**src/rtl/vector_sequencer.sv**
```systemverilog
// vector_sequencer: walks a vector list in synchronous memory and issues
// one-cycle MOVE (pos) / DRAW (draw) requests to the line rasteriser,
// waiting for draw_done between commands and tracking the beam position.
// Optional watchdog on draw_done: define VECSEQ_WATCHDOG_EN.
module vector_sequencer #(
  parameter int OUT_WIDTH  = 8,
  parameter int ADDR_WIDTH = 10,
  parameter int TIMEOUT    = 1024
) (
  input  logic                   clk,
  input  logic                   rst,
  input  logic                   start,
  output logic [ADDR_WIDTH-1:0]  mem_addr,
  input  logic [2*OUT_WIDTH+1:0] mem_data,
  output logic [OUT_WIDTH-1:0]   x_start,
  output logic [OUT_WIDTH-1:0]   y_start,
  output logic [OUT_WIDTH-1:0]   x_end,
  output logic [OUT_WIDTH-1:0]   y_end,
  output logic                   pos,
  output logic                   draw,
  input  logic                   draw_done,
  output logic                   busy,
  output logic                   frame_done,
  output logic [ADDR_WIDTH-1:0]  vec_count,
  output logic                   error
);

  localparam logic [1:0] CMD_END  = 2'b00;
  localparam logic [1:0] CMD_MOVE = 2'b01;
  localparam logic [1:0] CMD_DRAW = 2'b10;

  typedef enum logic [1:0] {S_IDLE, S_FETCH, S_LOAD, S_WAIT} state_t;

  state_t state, state_nxt;

  logic [1:0]           cmd;
  logic [OUT_WIDTH-1:0] ent_x, ent_y;
  logic                 addr_last;
  logic                 wd_expire;

  assign cmd       = mem_data[2*OUT_WIDTH+1 -: 2];
  assign ent_x     = mem_data[2*OUT_WIDTH-1 -: OUT_WIDTH];
  assign ent_y     = mem_data[OUT_WIDTH-1:0];
  // The last address terminates the frame instead of wrapping to 0.
  assign addr_last = &mem_addr;

`ifdef VECSEQ_WATCHDOG_EN
  localparam int              WD_W    = $clog2(TIMEOUT + 1);
  localparam logic [WD_W-1:0] WD_LAST = WD_W'(TIMEOUT - 1);

  logic [WD_W-1:0] wd_cnt;

  // Cycles spent in WAIT_DONE; zero on entry since it idles at 0 elsewhere.
  always_ff @(posedge clk or negedge rst) begin
    if (!rst)                wd_cnt <= '0;
    else if (state != S_WAIT) wd_cnt <= '0;
    else                     wd_cnt <= wd_cnt + 1'b1;
  end

  // Fires on the TIMEOUT-th WAIT_DONE cycle; draw_done wins a tie in the FSM.
  assign wd_expire = (state == S_WAIT) && (wd_cnt == WD_LAST);
`else
  localparam int unused_timeout = TIMEOUT;
  assign wd_expire = 1'b0;
  assign error     = 1'b0;
`endif

  // State register.
  always_ff @(posedge clk or negedge rst) begin
    if (!rst) state <= S_IDLE;
    else      state <= state_nxt;
  end

  // Next-state decode.
  always_comb begin
    state_nxt = state;
    case (state)
      S_IDLE:  if (start) state_nxt = S_FETCH;
      S_FETCH: state_nxt = S_LOAD;
      S_LOAD: begin
        case (cmd)
          CMD_END:  state_nxt = S_IDLE;
          CMD_MOVE,
          CMD_DRAW: state_nxt = S_WAIT;
          default:  state_nxt = addr_last ? S_IDLE : S_FETCH;
        endcase
      end
      S_WAIT: begin
        if (draw_done)      state_nxt = addr_last ? S_IDLE : S_FETCH;
        else if (wd_expire) state_nxt = S_IDLE;
      end
      default: state_nxt = S_IDLE;
    endcase
  end

  // Outputs derived purely from state.
  always_comb begin
    busy = (state != S_IDLE);
  end

  // Registered datapath: address walk, coordinates, request/frame pulses.
  always_ff @(posedge clk or negedge rst) begin
    if (!rst) begin
      mem_addr   <= '0;
      x_start    <= '0;
      y_start    <= '0;
      x_end      <= '0;
      y_end      <= '0;
      pos        <= 1'b0;
      draw       <= 1'b0;
      frame_done <= 1'b0;
      vec_count  <= '0;
`ifdef VECSEQ_WATCHDOG_EN
      error      <= 1'b0;
`endif
    end else begin
      pos        <= 1'b0;
      draw       <= 1'b0;
      frame_done <= 1'b0;
      case (state)
        S_IDLE: begin
          mem_addr <= '0;
          if (start) begin
            vec_count <= '0;
`ifdef VECSEQ_WATCHDOG_EN
            error     <= 1'b0;
`endif
          end
        end
        S_LOAD: begin
          case (cmd)
            CMD_END: begin
              frame_done <= 1'b1;
              mem_addr   <= '0;
            end
            CMD_MOVE: begin
              x_end <= ent_x;
              y_end <= ent_y;
              pos   <= 1'b1;
            end
            CMD_DRAW: begin
              x_end <= ent_x;
              y_end <= ent_y;
              draw  <= 1'b1;
            end
            default: begin
              if (addr_last) begin
                frame_done <= 1'b1;
                mem_addr   <= '0;
              end else begin
                mem_addr   <= mem_addr + 1'b1;
              end
            end
          endcase
        end
        S_WAIT: begin
          if (draw_done) begin
            x_start <= x_end;
            y_start <= y_end;
            if (~&vec_count) vec_count <= vec_count + 1'b1;
            if (addr_last) begin
              frame_done <= 1'b1;
              mem_addr   <= '0;
            end else begin
              mem_addr   <= mem_addr + 1'b1;
            end
          end else if (wd_expire) begin
            // Abort: no frame_done, rewind for the next start.
            mem_addr <= '0;
`ifdef VECSEQ_WATCHDOG_EN
            error    <= 1'b1;
`endif
          end
        end
        default: ;
      endcase
    end
  end

endmodule

```
**config.mk**
```make
export PLATFORM = asap7
export DESIGN_NAME = vector_sequencer
export DESIGN_NICKNAME = d
export VERILOG_FILES = /design/src/rtl/vector_sequencer.sv
export SDC_FILE = /design/constraint.sdc
export NUM_CORES = 1
export LEC_CHECK = 0
export BUFFER_PORTS_ARGS = -buffer_cell BUFx4_ASAP7_75t_R
export CAP_MARGIN = 20
export CORE_MARGIN = 2
export CORE_UTILIZATION = 35
export CORNER = BC
export DETAILED_ROUTE_END_ITERATION = 7
export GPL_TIMING_DRIVEN = 0
export PLACE_DENSITY = 0.64
export RECOVER_POWER = 25
export SYNTH_ARGS = -nofsm -noshare
export SYNTH_HDL_FRONTEND = slang
export SYNTH_SLANG_ARGS = --single-unit
```
**constraint.sdc**
```tcl
# times in ps, capacitances in fF
create_clock -name clk -period 245 [get_ports clk]
set_input_delay 49 -clock clk [delete_from_list [all_inputs] [get_ports clk]]
set_output_delay 49 -clock clk [all_outputs]
set_load 2 [all_outputs]
```
# After elaboration in Yosys (flattened, before gate mapping)
# Cells that the tools add are included.
[word_totals]
reg_bits = 57
input_bits = 22
wordCells = 55
[op_classes]
add_sub_neg = 2
eq_ne = 9
n_mux = 21
reduce_logical = 13
[ops]
columns = ["operator", "count"]
rows = [
  ["2-to-1 mux 10 bit", 5],
  ["case mux 10 bit (2 select lines)", 2],
  ["case mux 10 bit (3 select lines)", 1],
  ["adder 10 x 1 -> 10 bit, second input constant", 2],
  ["AND reduction 10 bit", 2],
  ["inequality test 2 bit, second input constant", 4],
  ["case mux 2 bit (4 select lines)", 1],
  ["2-to-1 mux 1 bit", 7],
  ["== test 2 bit, second input constant", 3],
  ["AND reduction 2 bit", 3],
  ["== test 2 x 1 -> 1 bit, second input constant", 2],
  ["zero test 2 bit", 2],
  ["2-to-1 mux 2 bit", 2],
  ["case mux 1 bit (2 select lines)", 2],
  ["case mux 2 bit (2 select lines)", 1],
  ["AND reduction 4 bit", 1],
  ["nonzero test 2 bit", 2],
  ["AND reduction 3 bit", 1],
  ["nonzero test 3 bit", 1],
  ["OR reduction 2 bit", 1],
]

# Logic depth before layout (Yosys ltp)
# Gate-level depths: netlist of the first run.
[depth]
word_depth = 4
mapped_depth = 6

# Worst setup path before layout of the first run
# OpenSTA, ideal clock, no wires.
[synth_timing]
path_kind = "reg2reg"
from = "register vec_count[5]"
to = "register vec_count[1]"
setup_ps = 14.8
arrival_time_ps = 177.2
required_time_ps = 230.2
path_slack_ps = 53.0
path_stages_with_launch = 5
n_path_buf = 0
period_less_slack_ps = 192.0
cell_sequence = "DFFASRHQNx1 > OR5x1 > OR4x2 > AOI21x1 > AO221x2"
[synth_between]
elab_chain_len = 3
[synth_lines]
columns = ["element", "line_no", "rtl"]
rows = [
  ["from (decl)", "24", "output logic [ADDR_WIDTH-1:0] vec_count,"],
  ["from (signal assigned)", "160", "if (~&vec_count) vec_count <= vec_count + 1'b1;"],
  ["AND reduction 10 bit", "160", ""],
  ["inequality test 2 bit (no line)", "-", ""],
  ["AND reduction 4 bit (no line)", "-", ""],
]
# Every way passes these cells.
# A chain may end at the register's enable or synchronous reset.

# Worst setup path in the final report of the first run
# Ends and elaborated chain as after synthesis.

==> flow_summary.ini, run 1 <==
[drt]
m4_length_um = 98
first_pass_iters = 4
route.m3.wl_um = 500
drt_iter0_drc = 57
wl_m2_um = 416
routed_wl_um = 1070
avgRoutedWirePerCell_um = 2.02
maxUsedRoutingLayer = M5
postRouteAntennaNets = 0
drc = 0
via_per_inst = 6.28
route.vias.total = 3324

[sta]
slew_viol_final = 0
setup-violations-final = 0
hold_viol_final = 0
tns_ps = 0
rsz0062_at_grt = no
max_freq_ghz = 4.73
period_minus_slack_ps = 211
worst_pin_slew_ps = 195
fin_crit_sh = 0.863
fin_ws_ps = 33.5
slew_headroom = 0.390
finalClockSkew_ps = 2.95

[power]
peakVddDrop_mv = 11.2
p_leak_nw = 28.4
power_mw = 1.84
powerDensity_nw_per_um2 = 32100

[die]
dieWidth_um = 15.1
ios = 79
core.rowCount = 40
die_h_um = 15.1
start_util = 0.363
core_area_um2 = 119
die-area_um2 = 228

[critical_path]
worst_path_largest_cell_delay_ps = 52
setup.worst_path.end_class = register
cp_max_fo = 8
worstSetupPathType = reg -> reg
cp.required_ps = 276
cpMaxStageDelayCell = DFFASRHQNx1
crit_arrival_ps = 242
cp_cell_sequence = OR5x1 > OR4x2 > AOI21x1 > AO221x2
cp-start-kind = register

[finish]
final_common_cell = BUFx4
area_growth_pct = 32.7
final_util = 0.481
diodes = 0
finalNetCount = 470
fin_cells = 529
drive_above_1_share = 0.396
layout_common_cells = BUFx4 (85), INVx1 (62), DFFASRHQNx1 (57), TIEHIx1 (57), AO21x1 (25)

[logic_synthesis]
seq_area_frac_synth = 0.501
ys_top_cells_by_area = DFFASRHQNx1 (50%), INVx1 (6.3%), AO21x1 (5.1%)
syn_avg_cell_area_um2 = 0.142
synthArstFlopShare = 1.00
ys_seq_elements = 57
ys_warn_count = 1
synth_cell_types = 34
syn_area_um2 = 43.2
yosysTopAreaCellShare = 0.501
synth_top_cell_by_area = DFFASRHQNx1
ys.flop_type = DFFASRHQNx1
netlist_instances = 304

[placement]
place.gp.congestion = 0.525
dpl.hpwl_um = 804
place_ws_ps = 39.5
dp.cells = 517
port_buffers = 77

[clock_tree]
cts_tree = built
cts_hold_buf = 0
root_buffer = BUFx4
cts.htree.levels = 3
cts.sinks = 57
cts_buffers = 9
clock_path_buffers = 2
postCtsSetupBuffers = 0
path_clk_slew_ps = 14
clock_latency_ps = 45
post_cts_resize_count = 0

[flow_run]
max_cap_violations = 0

[global_routing]
grt_pass1_wl_um = 1660
grt.overflow.total = 0
grt_usage = 0.0572
grt_max_degree = 58
grt_pass1_vias = 3093

[status]
status = completed

[worst_hold_path]
hp-class = in -> reg
[where the power goes]
part | switching, mW | internal, mW | total, mW
clock | 0.118 | 0.151 | 0.269
sequential | 0.0713 | 0.517 | 0.589
combinational | 0.474 | 0.508 | 0.981
[final cells by class]
cell class,instances,area [um^2]
repair buffers,77,7.83
multi-input cells,168,17.6
clock buffers,12,1.50
tie cells,58,2.54
inverters,62,2.71
well taps,80,2.33
plain buffers,15,1.17
fillers,656,61.7
flip-flops and latches,57,21.6
[flip-flops by register name, summed over array words and instances, names as in the netlist]
signal	cells
state	2
y_end	8
y_start	8
x_start	8
x_end	8
draw	1
mem_addr	10
frame_done	1
vec_count	10
pos	1
[synth_stat cells, drive strengths merged, types with 2 or more instances]
| cell | number |
|---|---|
| AO221 | 5 |
| AO21 | 25 |
| OR2 | 6 |
| AND3 | 11 |
| AND2 | 21 |
| AND4 | 9 |
| BUF | 15 |
| INV | 62 |
| OA21 | 21 |
| OR5 | 2 |
| AND5 | 2 |
| OAI21 | 2 |
| DFFASRHQN | 57 |
| OA211 | 7 |
| OR3 | 24 |
| NOR3 | 3 |
| NOR2 | 6 |
| OR4 | 8 |
| AO31 | 5 |
| NAND2 | 3 |
| AOI21 | 3 |
[worst max-delay path, delay by kind of cell, from the launching register on]
kind             cells  cell delay (ps)
AO/OA/AOI/OAI        2               56
AND/OR/NAND/NOR      2               88
flip-flops           1               52
[logic make-up after synthesis]
group,Yosys count,share of synthesized area
DFF,57,0.501
AOI/OAI and AO/OA,72,0.194
xor gates and xnor gates,1,0.00372
and+or+nand+nor,95,0.209
buffers and inverters,77,0.0899
other,2,0.00203
[layer usage]
metal	track usage	vias up
M5	0.0253	0
M7	0	-
M1	-	1245
M4	0.0237	52
M6	0	0
M2	0.128	1835
M3	0.105	192
[stage by stage]
step           cell area, um^2  hold WS, ps
2_1_floorplan             45.6         32.1
3_3_place_gp              55.8         42.4
3_5_place_dp              55.8         44.1
4_1_cts                   57.3         21.5
5_1_grt                   57.3         20.4
6_report                  57.3         23.1
[path summary, 6_finish.rpt]
check | depth (start not counted) | to | from | slack [ps]
worst max-delay path | 4 | vec_count[1] | vec_count[5] | 34
worst max register to register | 4 | vec_count[1] | vec_count[5] | 34
max in group asynchronous | 1 | mem_addr[2] | rst | 168
worst min-delay path | 2 | draw | mem_data[17] | 23
min in group asynchronous | 1 | x_end[5] | rst | 37
worst min register to register | 1 | mem_addr[6] | mem_addr[6] | 44
Note: power is estimated with default switching activity, not from simulation.
==> inputs of run 2 (changes only) <==
--- a/config.mk
+++ b/config.mk
@@ -7,6 +7,7 @@
 export LEC_CHECK = 0
 export BUFFER_PORTS_ARGS = -buffer_cell BUFx4_ASAP7_75t_R
 export CAP_MARGIN = 20
+export CORE_ASPECT_RATIO = 1.2
 export CORE_MARGIN = 2
 export CORE_UTILIZATION = 35
 export CORNER = BC
==> flow_summary.ini, run 2 (same netlist as run 1, synthesis figures left out) <==
[die]
die-area_um2 = 228
die_h_um = 16.2
core.rowCount = 44
core_area_um2 = 119
ios = 79
dieWidth_um = 14.1
start_util = 0.362

[critical_path]
setup.worst_path.end_class = register
cp-start-kind = register
worst_path_largest_cell_delay_ps = 52
cp_max_fo = 8
cp_cell_sequence = OR5x1 > OR4x2 > AOI21x1 > AO221x2
crit_family = simple AND/OR/NAND/NOR gates
cp.required_ps = 276
cpMaxStageDelayCell = DFFASRHQNx1
worstSetupPathType = reg -> reg
cp_num_cells = 4
r2r_cells = 4
worst-path-buf-inv = 0
crit_arrival_ps = 242

[clock_tree]
root_buffer = BUFx4
clock_latency_ps = 46
clock_path_buffers = 2
cts_buffers = 9
postCtsSetupBuffers = 0
cts.htree.levels = 3
path_clk_slew_ps = 14
post_cts_resize_count = 0
cts_hold_buf = 0
cts.sinks = 57
cts_tree = built

[sta]
max_freq_ghz = 4.75
worst_pin_slew_ps = 197
slew_viol_final = 0
tns_ps = 0
worst_hold_slack_ps = 24.0
slew_headroom = 0.385
finalClockSkew_ps = 2.84
rsz0062_at_grt = no
setup-violations-final = 0
hold_viol_final = 0
fin_crit_sh = 0.859
period_minus_slack_ps = 210

[global_routing]
grt_max_degree = 58
grt.overflow.total = 0
grt_pass1_vias = 2996
grt_usage = 0.0558
grt_pass1_wl_um = 1600

[finish]
diodes = 0
finalNetCount = 470
area_growth_pct = 34.1
drive_above_1_share = 0.399
reg_top3 = mem_addr: 10 flops, vec_count: 10 flops
layout_common_cells = BUFx4 (85), INVx1 (62), DFFASRHQNx1 (57), TIEHIx1 (57), AO21x1 (25)
final_common_cell = BUFx4

[drt]
first_pass_iters = 2
postRouteAntennaNets = 0
via_per_inst = 6.07
routed_wl_um = 1040
drc = 0
route.vias.total = 3274
drt_iter0_drc = 58
avgRoutedWirePerCell_um = 1.92

[placement]
dpl.hpwl_um = 786
place.gp.congestion = 0.516
port_buffers = 77

[worst_hold_path]
hp-class = in -> reg
hold_depth = 2

[power]
p_leak_nw = 28.7
powerDensity_nw_per_um2 = 32500
peakVddDrop_mv = 9.77

[status]
status = completed

[flow_run]
max_cap_violations = 0
## run 2: cell count changes in the layout (fill, tap and decap cells not counted), sizes merged
cell  change
INV       +1
BUF       +1
## run 2: per-layer routing
metal  up-vias  wire [um]  GRT usage
M1        1247          -          -
M2        1794        388      0.118
M3         185        493      0.107
M4          48         99     0.0209
M5           0         55     0.0270
M6           0          0          0
M7           -          0          0
## run 2: worst paths after layout
| kind | slack (ps) | from | end |
|---|---|---|---|
| max | 35 | vec_count[5] | vec_count[3] |
| min | 24 | mem_data[17] | draw |
| max reg2reg | 35 | vec_count[5] | vec_count[3] |
| min reg2reg | 43 | mem_addr[6] | mem_addr[6] |
| max in group asynchronous | 167 | rst | vec_count[5] |
| min in group asynchronous | 34 | rst | x_end[2] |
## run 2: layout make-up
class	instances	area, um^2
clock buffer	13	1.79
fill	671	61.5
tap	88	2.57
inverter	62	2.71
buffer	15	1.17
tie	58	2.54
sequential	57	21.6
clock inverter	1	0.0729
multi-input combinational	168	17.6
timing repair buffer	77	7.83
## run 2: report_power, final
part,switching [mW],internal [mW]
sequential,0.0701,0.517
combinational,0.471,0.508
clock,0.127,0.189
total,0.668,1.21
## run 2: metrics by stage
step                utilization  std cells  setup slack, ps  area [um^2]  total power [mW]
floorplan                     -        360             53.0         45.6              1.24
global placement          0.470        525             38.2         56.0              1.58
detailed placement        0.470        525             37.2         56.0              1.58
CTS                       0.485        539             34.5         57.9              1.90
global route              0.485        539             30.4         57.9              1.95
finish                    0.485        539             34.6         57.9              1.88
==> inputs of run 3 (changes only) <==
--- a/config.mk
+++ b/config.mk
@@ -7,13 +7,15 @@
 export LEC_CHECK = 0
 export BUFFER_PORTS_ARGS = -buffer_cell BUFx4_ASAP7_75t_R
 export CAP_MARGIN = 20
-export CORE_ASPECT_RATIO = 1.2
+export CELL_PAD_IN_SITES_DETAIL_PLACEMENT = 1
+export CELL_PAD_IN_SITES_GLOBAL_PLACEMENT = 1
+export CORE_ASPECT_RATIO = 0.5
 export CORE_MARGIN = 2
 export CORE_UTILIZATION = 35
 export CORNER = BC
 export DETAILED_ROUTE_END_ITERATION = 7
 export GPL_TIMING_DRIVEN = 0
-export PLACE_DENSITY = 0.64
+export PLACE_DENSITY = 0.76
 export RECOVER_POWER = 25
 export SYNTH_ARGS = -nofsm -noshare
 export SYNTH_HDL_FRONTEND = slang
==> flow_summary.ini, run 3 (same netlist as run 1, synthesis figures left out) <==
[finish]
finalInstanceArea_um2 = 56.9
final_common_cell = BUFx4
drive_above_1_share = 0.400
finalNetCount = 470
fillers = 785
diodes = 0
reg_top3 = mem_addr: 10 flops, vec_count: 10 flops
layout_common_cells = BUFx4 (85), INVx1 (62), DFFASRHQNx1 (57), TIEHIx1 (57), AO21x1 (25)
area_growth_pct = 31.9

[global_routing]
grt.overflow.total = 0
grt_pass1_wl_um = 1670
grt-busiest-layer = M2
grt_usage = 0.0564
gr-usage-m4 = 0.0193
grt_pass1_vias = 3203
grt_use_m3 = 0.112
grt_max_degree = 58
m2_usage = 0.122

[placement]
port_buffers = 77
place.gp.congestion = 0.539
placed_cell_area_um2 = 55.1
place_ws_ps = 38.1
dpl.hpwl_um = 814

[die]
die_h_um = 11.9
dieWidth_um = 19.7
core.rowCount = 28
start_util = 0.366
die-area_um2 = 234
core_area_um2 = 118
ios = 79

[clock_tree]
cts_tree = built
postCtsSetupBuffers = 0
cts.sinks = 57
cts_hold_buf = 0
clock_path_buffers = 2
path_clk_slew_ps = 16
clock_latency_ps = 45
cts_buffers = 9
root_buffer = BUFx4
post_cts_resize_count = 0
cts.htree.levels = 3

[drt]
m4_length_um = 85
first_pass_iters = 4
postRouteAntennaNets = 0
routed_wl_um = 1070
avgRoutedWirePerCell_um = 2.11
drt_iter0_drc = 77
wl_m2_um = 412
via_per_inst = 6.57
route.vias.total = 3337
drc = 0
route.m3.wl_um = 513

[sta]
max_freq_ghz = 4.77
slew_viol_final = 0
period_minus_slack_ps = 209
fin_crit_sh = 0.855
worst_pin_slew_ps = 202
tns_ps = 0
finalClockSkew_ps = 2.72
rsz0062_at_grt = no
hold_viol_final = 0
setup-violations-final = 0
slew_headroom = 0.370
fin_ws_ps = 35.5

[critical_path]
worstSetupPathType = reg -> reg
cp_cell_sequence = OR5x1 > OR4x2 > AOI21x1 > AO221x2
cp_max_fo = 8
crit_arrival_ps = 243
cp-start-kind = register
worst_path_largest_cell_delay_ps = 52
setup.worst_path.end_class = register
cp.required_ps = 279
cpMaxStageDelayCell = DFFASRHQNx1

[power]
powerDensity_nw_per_um2 = 32800
power_mw = 1.87
p_leak_nw = 28.6
peakVddDrop_mv = 7.57

[status]
status = completed

[flow_run]
max_cap_violations = 0

[worst_hold_path]
hp-class = in -> reg
## run 3: cell count changes in the layout (fill, tap and decap cells not counted), sizes merged
cell / before / now
BUF: 105 / 106
## run 3: worst max-delay path: cells and delay by family (launching register included)
family / cells / cell delay (ps)
and+or+nand+nor: 2 / 88
AOI/OAI and AO/OA: 2 / 54
DFF: 1 / 52
## run 3: through the flow
stage	utilization	std cells	hold slack, ps
2_1_floorplan	-	360	32.1
3_3_place_gp	0.467	493	42.8
3_5_place_dp	0.467	493	43.4
4_1_cts	0.483	508	21.4
5_1_grt	0.482	508	22.5
6_report	0.482	508	24.8
## run 3: final timing paths
| kind | slack (ps) | endpoint | cells after the start | startpoint |
|---|---|---|---|---|
| max in group asynchronous | 163 | vec_count[3] | 1 | rst |
| worst min register to register | 44 | mem_addr[6] | 1 | mem_addr[6] |
| min in group asynchronous | 40 | x_end[2] | 1 | rst |
| worst min-delay path | 25 | pos | 2 | mem_data[16] |
| worst max register to register | 36 | vec_count[3] | 4 | vec_count[5] |
| worst max-delay path | 36 | vec_count[3] | 4 | vec_count[5] |
## run 3: power by group
part	internal, mW	switching [mW]	leakage (nW)
logic	0.508	0.471	20.8
clock network	0.177	0.127	1.48
registers	0.517	0.0700	6.40
## run 3: area by class of cell
class / instances / area (um^2) / area share
multi-input cells: 168 / 17.6 / 0.309
well taps: 56 / 1.63 / 0.0287
clock buffers: 14 / 1.75 / 0.0307
tie cells: 58 / 2.54 / 0.0446
inverters: 62 / 2.71 / 0.0477
plain buffers: 15 / 1.17 / 0.0205
flip-flops and latches: 57 / 21.6 / 0.380
repair buffers: 77 / 7.83 / 0.138
clock inverters: 1 / 0.0875 / 0.00154
## run 3: layer usage
metal  up-vias  part of all wire
M7           -                 0
M6           0                 0
M5           0             0.054
M4          62             0.079
M3         173              0.48
M2        1854              0.39
M1        1248                 -
